<file path="src/rtl/simple_phase_ctrl.sv">
// Five-phase instruction sequencer (fetch/decode/exec/mem/writeback) for the SIMPLE datapath.
// 5 cycles per instruction, plus 1 per memory wait cycle; stalls on mem_rdy, errors after TIMEOUT waits.
module simple_phase_ctrl #(
  parameter int TIMEOUT = 255,
  parameter int CNT_W   = 16
) (
  input  logic             clk,
  input  logic             rst_n,
  input  logic             start,
  input  logic             stop,
  input  logic             resume,
  input  logic [15:0]      ir_in,
  input  logic             alu_hlt,
  input  logic             mem_rdy,
  output logic [2:0]       phase,
  output logic             ir_we,
  output logic             pc_inc,
  output logic             pc_load,
  output logic             opr_we,
  output logic             dr_we,
  output logic             flag_we,
  output logic             mdr_we,
  output logic             rf_we,
  output logic             rf_src,
  output logic             mem_req,
  output logic             mem_we,
  output logic             addr_sel,
  output logic             halted,
  output logic             err,
  output logic [CNT_W-1:0] retired
);

  typedef enum logic [2:0] {
    S_IDLE = 3'd0,
    S_P1   = 3'd1,
    S_P2   = 3'd2,
    S_P3   = 3'd3,
    S_P4   = 3'd4,
    S_P5   = 3'd5,
    S_HALT = 3'd6,
    S_ERR  = 3'd7
  } state_t;

  localparam logic [15:0] TO_LIM = 16'(TIMEOUT);

  state_t      state;
  logic [15:0] ir;
  logic [15:0] wait_cnt;

  logic [1:0] op1;
  logic [2:0] op2;
  logic [3:0] op3;
  logic       is_ld, is_st, mem_op;
  logic       halt_op, halt_now;
  logic       flag_op, rf_op, branch_op;
  logic       timeout_hit;
  logic       unused_ir_bits;

  assign op1 = ir[15:14];
  assign op2 = ir[13:11];
  assign op3 = ir[7:4];
  assign unused_ir_bits = ^{ir[10:8], ir[3:0]};

  assign is_ld     = (op1 == 2'b00);
  assign is_st     = (op1 == 2'b01);
  assign mem_op    = is_ld | is_st;
  assign halt_op   = (op1 == 2'b11) && (op3 == 4'hF);
  assign halt_now  = halt_op | alu_hlt;
  assign flag_op   = ((op1 == 2'b11) && (op3 inside {[4'd0:4'd6], [4'd8:4'd11]})) ||
                     ((op1 == 2'b10) && (op2 inside {3'b001, 3'b010}));
  assign rf_op     = ((op1 == 2'b11) && (op3 inside {[4'd0:4'd4], 4'd6, [4'd8:4'd11]})) ||
                     is_ld ||
                     ((op1 == 2'b10) && (op2 inside {3'b000, 3'b001}));
  assign branch_op = (op1 == 2'b10) && op2[2];

  // Outputs decode the registered state; the memory-completion strobes and the
  // exec-phase updates are additionally qualified by mem_rdy / alu_hlt of this cycle.
  always_comb begin
    phase    = state;
    mem_req  = (state == S_P1) || ((state == S_P4) && mem_op);
    addr_sel = (state == S_P4) && mem_op;
    mem_we   = (state == S_P4) && is_st;
    ir_we    = (state == S_P1) && mem_rdy;
    pc_inc   = (state == S_P1) && mem_rdy;
    opr_we   = (state == S_P2);
    dr_we    = (state == S_P3) && !halt_now;
    flag_we  = (state == S_P3) && !halt_now && flag_op;
    mdr_we   = (state == S_P4) && is_ld && mem_rdy;
    rf_we    = (state == S_P5) && rf_op;
    rf_src   = (state == S_P5) && is_ld;
    pc_load  = (state == S_P5) && branch_op;
    halted   = (state == S_HALT);
    err      = (state == S_ERR);
  end

  // A ready memory beats the timeout on the cycle the count would reach the limit.
  assign timeout_hit = (TIMEOUT != 0) && mem_req && !mem_rdy &&
                       ((wait_cnt + 16'd1) == TO_LIM);

  always_ff @(posedge clk or negedge rst_n) begin
    if (!rst_n) begin
      state    <= S_IDLE;
      ir       <= 16'h0000;
      wait_cnt <= 16'd0;
      retired  <= '0;
    end else begin
      case (state)
        S_IDLE: begin
          if (start && !stop) begin
            state    <= S_P1;
            wait_cnt <= 16'd0;
          end
        end
        S_P1: begin
          if (mem_rdy) begin
            ir       <= ir_in;
            state    <= S_P2;
            wait_cnt <= 16'd0;
          end else if (timeout_hit) begin
            state <= S_ERR;
          end else begin
            wait_cnt <= wait_cnt + 16'd1;
          end
        end
        S_P2: state <= S_P3;
        S_P3: begin
          wait_cnt <= 16'd0;
          state    <= halt_now ? S_HALT : S_P4;
        end
        S_P4: begin
          if (!mem_op || mem_rdy) begin
            state    <= S_P5;
            wait_cnt <= 16'd0;
          end else if (timeout_hit) begin
            state <= S_ERR;
          end else begin
            wait_cnt <= wait_cnt + 16'd1;
          end
        end
        S_P5: begin
          retired  <= retired + 1'b1;
          wait_cnt <= 16'd0;
          state    <= stop ? S_IDLE : S_P1;
        end
        S_HALT: begin
          if (stop) begin
            state <= S_IDLE;
          end else if (resume) begin
            state    <= S_P1;
            wait_cnt <= 16'd0;
          end
        end
        S_ERR:   state <= S_ERR;
        default: state <= S_IDLE;
      endcase
    end
  end

endmodule

</file>
<file path="config.mk">
export PLATFORM = ihp-sg13g2
export DESIGN_NAME = simple_phase_ctrl
export DESIGN_NICKNAME = d
export VERILOG_FILES = /design/src/rtl/simple_phase_ctrl.sv
export SDC_FILE = /design/constraint.sdc
export NUM_CORES = 1
export LEC_CHECK = 0
export ABC_AREA = 1
export BUFFER_PORTS_ARGS = -buffer_cell sg13g2_buf_2
export CORE_MARGIN = 24
export CORE_UTILIZATION = 59
export CTS_CLUSTER_DIAMETER = 120
export CTS_CLUSTER_SIZE = 5
export DETAILED_ROUTE_END_ITERATION = 12
export HOLD_SLACK_MARGIN = 0.1
export PLACE_DENSITY = 0.89
export SYNTH_ARGS = -nofsm -noshare
export SYNTH_HDL_FRONTEND = slang
export SYNTH_SLANG_ARGS = --single-unit
</file>
<file path="constraint.sdc">
create_clock -name clk -period 3.25 [get_ports clk]
set_input_delay 0.1625 -clock clk [delete_from_list [all_inputs] [get_ports clk]]
set_output_delay 0.1625 -clock clk [all_outputs]
set_load 0.01 [all_outputs]
</file>
==> results of run 1 <==
## worst max-delay path, cell delays in order (launching register included)
cell and delay, ps:
dfrbpq_1 230, inv_4 50, nand3_1 320, nor2b_2 150, nand2_2 80, nor2b_2 80, nand2_2 70, nor2b_2 80
nand2_2 80, nor2b_2 80, nand2_2 70, nor2b_2 80, nand2_2 80, nor2b_2 80, nand2_2 70, nor2_2 70
nand2_1 70, xnor2_1 100
## report_power, final
part,internal [mW],total [mW],switching (mW)
Sequential,0.877,0.946,0.0691
Clock,0.105,0.221,0.115
Combinational,0.166,0.394,0.228
## metrics by stage
| step | hold slack, ps | utilization | power, mW |
|---|---|---|---|
| final | 127.5 | 0.7286 | 1.561 |
| after global routing | 110.2 | 0.7286 | 1.638 |
| after CTS | 102.6 | 0.7262 | 1.564 |
| after detailed placement | 291.0 | 0.7010 | 1.345 |
| after global placement | 282.3 | 0.7010 | 1.328 |
| after floorplan | 259.5 | - | 1.195 |
## kinds of logic (layout without fill, tap and decap cells)
logic type / after synthesis / after routing / share of synthesized area
AO/OA/AOI/OAI: 34 / 34 / 0.07477
AND/OR/NAND/NOR: 124 / 124 / 0.2613
buffers and inverters: 36 / 106 / 0.05114
XOR/XNOR: 21 / 21 / 0.07220
multiplexers: 7 / 7 / 0.03008
flip-flops: 44 / 44 / 0.5105
## layout make-up
| class | count | area [um2] | share of cell area |
|---|---|---|---|
| timing repair buffer | 61 | 547.9 | 0.1121 |
| inverter | 32 | 179.6 | 0.03676 |
| clock buffer | 9 | 130.6 | 0.02674 |
| clock inverter | 4 | 21.77 | 0.004456 |
| multi-input combinational | 186 | 1851 | 0.3788 |
| sequential | 44 | 2156 | 0.4411 |
## layout by cell type (no fill, tap or decap), types with 9 or more instances in the layout
cell type and count:
nand3_1 16, nor2_1 24, buf_4 9, nand2_1 34, buf_1 11, inv_1 35
nand2_2 12, o21ai_1 23, nor3_1 9, buf_2 48, a21oi_1 9, xnor2_1 14
dfrbpq_1 44
## state kept, by name, indices dropped and copies added, names as in the netlist
name      flops
ir            9
phase         3
retired      16
wait_cnt     16
## worst paths after layout
check                                        startpoint                 endpoint  slack [ps]  cells past startpoint
worst min register to register  retired[12]$_DFFE_PN0P_  retired[12]$_DFFE_PN0P_         300                      1
min in group asynchronous                         rst_n       ir[14]$_DFFE_PN0P_         330                      2
max in group asynchronous                         rst_n  wait_cnt[3]$_DFFE_PN0P_        2430                      4
worst max register to register     phase[1]$_DFFE_PN0P_  retired[14]$_DFFE_PN0P_        1310                     17
worst max-delay path               phase[1]$_DFFE_PN0P_  retired[14]$_DFFE_PN0P_        1310                     17
worst min-delay path                           ir_in[7]        ir[7]$_DFFE_PN0P_         130                      2
## per-layer routing
layer | global-route usage | vias to the layer above | part of all wire | routed length [um]
Metal1 | - | 1041 | - | -
Metal2 | 0.1585 | 840 | 0.53 | 4122
Metal3 | 0.09686 | 44 | 0.44 | 3449
Metal4 | 0.0007833 | 0 | 0.031 | 242
Metal5 | 0 | - | 0 | 0
==> results.cfg, run 1 <==
[detailed_routing]
routed_wl_mm = 7.815
wl_per_cell_um = 23.26
remaining_drc_errors = 0
vias = 1925
drtAntennaViolNets = 0
dr.pass1.iters = 4
routed_via_density = 5.729
first_iter_violations = 106

[logic_synthesis]
synthTopCellsByArea = dfrbpq_1 (51%), nand2_1 (5.8%), o21ai_1 (4.9%)
synth_nets = 289
ys_seq_elements = 44
yosysTopAreaCell = dfrbpq_1
synth_top_cell_area_share = 0.5105
yosysWarningCount = 1
synth_common_cells = dfrbpq_1 (44), nand2_1 (34), inv_1 (31), nor2_1 (24), o21ai_1 (23)
synth_cell_type_count = 26
synth_area_per_cell_um2 = 15.87
synth_flop_cell = dfrbpq_1
syn_inst = 266
yosysSeqAreaShare = 0.5105
synth_area_um2 = 4222
synth_most_common_cell = dfrbpq_1

[clock_network]
post-cts-setup-buffers = 0
clk_pin_slew_ps = 50
cts_tree = done
cts_root_buffer = buf_4
hold_buffers = 1
cts_buffers = 9
htreeDepth = 3
cts_max_path_buffers = 2
clk_latency_ps = 220
clkSinkCount = 44
cts_resized = 0

[sta]
min_period_over_period = 0.5960
slew_violations = 0
setup_ws_ps = 1313
drv_fanout = 0
slew-limit-headroom = 0.8335
tightest_slew_ps = 417.5
setup_tns_ps = 0
fin_skew_ps = 8.099
finalHoldViolCount = 0
max_freq_mhz = 516.3
finalSetupViolations = 0
min_period_ps = 1937
grt_setup_unrepaired = false

[die]
io_pins = 56
die_y_um = 132.6
taps = 0
fp.coreArea_um2 = 6706
rows = 21
start_util = 0.6296
die_w_um = 132.6
die_area_um2 = 17580

[critical_path]
critPathMaxFanout = 8
cp.arrival_ps = 2040
cp.required_ps = 3360
critPathLaunchType = register
endpoint_kind = register
crit_type = register to register

[place]
post_dp_cell_area_um2 = 4701
dp_slack_ps = 1318
port_buffers = 48
gp_congestion = 0.5442
dpl.cell_count = 321
dp_hpwl_mm = 6.281

[layout]
antennaDiodeCount = 0
areaGrowthSynthToFinish_pct = 15.73
n_fill_cell = 299
final_area_um2 = 4886
nNetsFinal = 357
stdcell_count = 336
drive_gt1_frac = 0.2470

[run]
cap_violations = 0

[power_and_ir_drop]
power-per-cell-area_nw_per_um2 = 319.4
peakVddDrop_mv = 6.234
leakage_nw = 142.7

[global_routing]
grt-ovfl-total = 0
grt_usage = 0.06226
grt_pass1_wl_mm = 12.39
grt_max_degree = 9
grt_pass1_vias = 1999
antenna_found_initial = 0

[run_status]
status = complete, no violations

[worst_hold_path]
hp-class = input port to register
Power figures use the tool's default switching activity.
==> inputs of run 2 (changes only) <==
Settings changed: ABC_AREA 1 to 0, CORE_UTILIZATION 59 to 50, PLACE_DENSITY 0.89 to 0.8.
Clock period 3.25 ns to 1.6 ns, I/O delays scaled along.
==> results.cfg, run 2 <==
[worst_hold_path]
hp-class = input port to register

[global_routing]
grt_pass1_vias = 2189
grt-busiest-layer = Metal2
grt_usage = 0.06170
grtUsagemetal4 = 0
grt-ovfl-total = 0
grt_use_metal3 = 0.09286
grt_pass1_wl_mm = 13.96
antenna_found_initial = 0
grt_max_degree = 9
metal2_usage = 0.1622

[run_status]
status = complete, no violations

[run]
cap_violations = 0

[die]
start_util = 0.5144
die_y_um = 141.2
io_pins = 56
die_area_um2 = 19940
fp.coreArea_um2 = 8448
rows = 24
taps = 0
die_w_um = 141.2

[layout]
final_cell_mix = buf_2 (49), dfrbpq_1 (44), o21ai_1 (22), nor2_1 (21), a21oi_1 (21)
biggestRegsByFlops = retired (16), wait_cnt (16), ir (9)
final_util = 0.6048
stdcell_count = 342
drive_gt1_frac = 0.1871
layout_commonest_cell = buf_2
antennaDiodeCount = 0
n_fill_cell = 442
areaGrowthSynthToFinish_pct = 17.58
nNetsFinal = 363
final_area_um2 = 5109

[logic_synthesis]
synth_flop_cell = dfrbpq_1
synthTopCellsByArea = dfrbpq_1 (50%), o21ai_1 (4.6%), a21oi_1 (4.4%)
syn_inst = 262
yosysTopAreaCell = dfrbpq_1
ys_seq_elements = 44
synth_area_um2 = 4345
synth_top_cell_area_share = 0.4960
synth_nets = 285
synth_area_per_cell_um2 = 16.59
yosysSeqAreaShare = 0.4960
synth_cell_type_count = 32
yosysWarningCount = 1
synth_common_cells = dfrbpq_1 (44), o21ai_1 (22), a21oi_1 (21), nor2_1 (21), nand2_1 (19)
synth_most_common_cell = dfrbpq_1

[sta]
max_freq_mhz = 764.1
fin_skew_ps = 2.409
slew-limit-headroom = 0.8878
drv_fanout = 0
holdWs_ps = 144.9
min_period_over_period = 0.8179
grt_setup_unrepaired = false
tightest_slew_ps = 281.3
slew_violations = 0
finalSetupViolations = 0
finalHoldViolCount = 0
min_period_ps = 1309
setup_ws_ps = 291.3
setup_tns_ps = 0

[power_and_ir_drop]
power-per-cell-area_nw_per_um2 = 668.5
seq_power_share = 0.571
clock_power_share = 0.133
p_int_mw = 2.444
peakVddDrop_mv = 6.274
finalPower_mw = 3.416
comb_power_share = 0.296
switchingPower_uw = 971.3
leakage_nw = 237.2
p_sw_frac = 0.2844

[place]
dp_slack_ps = 338.8
dpl.cell_count = 319
gp_congestion = 0.5338
port_buffers = 48
dp_hpwl_mm = 6.560
post_dp_cell_area_um2 = 4794

[detailed_routing]
wl_metal2_mm = 4.569
vias = 2121
dr.pass1.iters = 4
routed_via_density = 6.202
wl_per_cell_um = 24.82
first_iter_violations = 249
drtAntennaViolNets = 0
metal3_wirelength_mm = 3.709
routed_wl_mm = 8.487
dr_wl_metal4_um = 209
remaining_drc_errors = 0

[clock_network]
clk_latency_ps = 230
htreeDepth = 3
cts_tree = done
cts_max_path_buffers = 2
cts_buffers = 9
clk_pin_slew_ps = 40
cts_root_buffer = buf_4
clkSinkCount = 44
cts_resized = 0

[critical_path]
crit_type = register to primary output
critPathMaxFanout = 7
cp.arrival_ps = 1230
critPathLaunchType = register
endpoint_kind = primary output
cp.required_ps = 1520
[run 2: cell types whose count changed after synthesis, sizes merged, moves of 5 or more]
cell,change
buf,+7
nand2b,+6
nor2b,-6
a21oi,+12
nand4,+5
inv,-19
nor2,-5
nand2,-27
[run 2: path summary, 6_finish.rpt]
| kind | slack (ps) | cells after the start | endpoint | startpoint |
|---|---|---|---|---|
| min in group asynchronous | 460 | 2 | wait_cnt[0]$_DFFE_PN0P_ | rst_n |
| hold / removal | 140 | 4 | phase[2]$_DFFE_PN0P_ | mem_rdy |
| hold reg to reg | 280 | 1 | retired[15]$_DFFE_PN0P_ | retired[15]$_DFFE_PN0P_ |
| max in group asynchronous | 640 | 4 | retired[11]$_DFFE_PN0P_ | rst_n |
| setup reg to reg | 310 | 5 | wait_cnt[14]$_DFFE_PN0P_ | wait_cnt[1]$_DFFE_PN0P_ |
| setup / recovery | 290 | 6 | flag_we | phase[0]$_DFFE_PN0P_ |
[run 2: cells by family after synthesis]
logic type,Yosys count,synth area share
AO/OA/AOI/OAI,52,0.1156
XOR/XNOR,17,0.05679
buffers and inverters,24,0.04760
flip-flops,44,0.4960
multiplexers,10,0.04175
AND/OR/NAND/NOR,115,0.2422
[run 2: metal layers]
layer | up-vias | part of all wire
Metal3 | 43 | 0.44
Metal5 | - | 0
Metal2 | 969 | 0.54
Metal1 | 1109 | -
Metal4 | 0 | 0.025
[run 2: final cells by class]
class / count / area [um2] / share of cell area
clock buffers: 9 / 130.6 / 0.02557
clock inverters: 4 / 21.77 / 0.004261
inverters: 13 / 72.58 / 0.01420
multi-input cells: 194 / 1983 / 0.3881
flip-flops and latches: 44 / 2156 / 0.4219
repair buffers: 78 / 745.7 / 0.1460
[run 2: critical path, cell delays in order (launching register included)]
cell and delay, ps:
dfrbpq_1 250, buf_1 160, nand2b_1 120, nor2_1 80
o21ai_1 100, nor4_1 170, buf_2 130
[run 2: what timing repair did]
action	in CTS	in global routing
hold buffers	10	0
endpoints found under the setup margin	0	0
setup buffers	0	0
hold endpoints to repair	14	0
[run 2: power by group through the flow]
stage	logic (mW)	registers (mW)	clock network [mW]
detailed placement	0.988	1.97	0
floorplan	0.711	1.93	0
finish	1.01	1.95	0.454
CTS	1.01	1.95	0.467
global placement	0.968	1.96	0
global route	1.13	1.98	0.517
==> inputs of run 3 (changes only) <==
Clock period 1.6 ns to 1.2 ns, I/O delays scaled along.
==> results.cfg, run 3 (synthesis gave the netlist of run 2 again) <==
[sta]
setup_tns_ps = 0
slew-limit-headroom = 0.8877
min_period_over_period = 0.9392
tightest_slew_ps = 281.6
finalHoldViolCount = 0
max_freq_mhz = 887.3
finalSetupViolations = 0
slew_violations = 0
min_period_ps = 1127
grt_setup_unrepaired = true
drv_fanout = 0
setup_ws_ps = 72.93
holdWs_ps = 129.0
fin_skew_ps = 5.070

[layout]
final_util = 0.6430
layout_commonest_cell = buf_2
areaGrowthSynthToFinish_pct = 25.01
antennaDiodeCount = 0
biggestRegsByFlops = retired (16), wait_cnt (16), ir (9)
final-seq-area_um2 = 2161
nNetsFinal = 393
multi_input_area_um2 = 2018
final_cell_mix = buf_2 (58), dfrbpq_1 (41), buf_1 (37), o21ai_1 (22)
final_area_um2 = 5432
n_fill_cell = 428
drive_gt1_frac = 0.2258
stdcell_count = 372

[place]
port_buffers = 48
dp_slack_ps = 23.00
dp_hpwl_mm = 6.775
gp_congestion = 0.5503
dpl.cell_count = 338
post_dp_cell_area_um2 = 4959

[die]
start_util = 0.5144
die_y_um = 141.2
rows = 24
die_area_um2 = 19940
die_w_um = 141.2
taps = 0
fp.coreArea_um2 = 8448
io_pins = 56

[power_and_ir_drop]
peakVddDrop_mv = 9.587
power-per-cell-area_nw_per_um2 = 885.7
leakage_nw = 219.1
finalPower_mw = 4.812

[detailed_routing]
dr.pass1.iters = 4
first_iter_violations = 156
routed_via_density = 5.962
wl_per_cell_um = 23.98
remaining_drc_errors = 0
routed_wl_mm = 8.921
vias = 2218
drtAntennaViolNets = 0

[clock_network]
htreeDepth = 3
cts_root_buffer = buf_4
clkSinkCount = 44
cts_max_path_buffers = 2
cts_buffers = 9
cts_tree = done
clk_pin_slew_ps = 40
clk_latency_ps = 230

[run_status]
status = complete, no violations

[global_routing]
grt_pass1_wl_mm = 14.28
grt_max_degree = 9
grt-ovfl-total = 0
grt_usage = 0.06425
antenna_found_initial = 0
grt-busiest-layer = Metal2
grt_pass1_vias = 2246
grtUsagemetal4 = 0
grt_use_metal3 = 0.09804
metal2_usage = 0.1671

[run]
cap_violations = 0

[critical_path]
crit_type = register to register
cp.required_ps = 1310
endpoint_kind = register
critPathMaxFanout = 6
critPathLaunchType = register
cp.arrival_ps = 1230

[worst_hold_path]
hp-class = input port to register
run 3: timing repair:
item,in CTS,in global routing
setup buffers,1,11
hold endpoints to repair,10,0
pin swaps,0,6
hold buffers,10,0
endpoints found under the setup margin,6,21
gates resized for setup,4,11
run 3: path summary, 6_finish.rpt:
path                                         start                      end  slack (ps)  depth (start not counted)
hold / removal                             mem_rdy     phase[2]$_DFFE_PN0P_         130                          4
setup reg to reg              phase[2]$_DFFE_PN0P_  retired[12]$_DFFE_PN0P_          70                          6
min in group asynchronous                    rst_n  wait_cnt[8]$_DFFE_PN0P_         430                          2
hold reg to reg            retired[15]$_DFFE_PN0P_  retired[15]$_DFFE_PN0P_         290                          1
max in group asynchronous                    rst_n  retired[10]$_DFFE_PN0P_         370                          4
setup / recovery              phase[2]$_DFFE_PN0P_  retired[12]$_DFFE_PN0P_          70                          6
run 3: cell type report:
| type | count | share of cell area |
|---|---|---|
| Inverter | 13 | 0.01336 |
| Timing Repair Buffer | 108 | 0.1894 |
| Clock inverter | 4 | 0.004008 |
| Multi-Input combinational cell | 194 | 0.3714 |
| Clock buffer | 9 | 0.02405 |
| Sequential cell | 44 | 0.3978 |
run 3: power breakdown:
group	total (mW)	switching (mW)	internal (mW)
registers	2.59	0.188	2.40
clock network	0.600	0.315	0.285
logic	1.63	0.864	0.762
total	4.81	1.37	3.44
run 3: per-layer routing:
metal	wire length, um	share of wire
Metal5	0	0
Metal4	251	0.028
Metal3	3926	0.44
Metal2	4742	0.53
run 3: critical path, stage by stage, from the launching register on:
cell	delay, ps
dfrbpq_2	220
buf_1	80
nand4_1	100
or4_1	220
nor2_1	130
nand3_1	140
xnor2_1	110
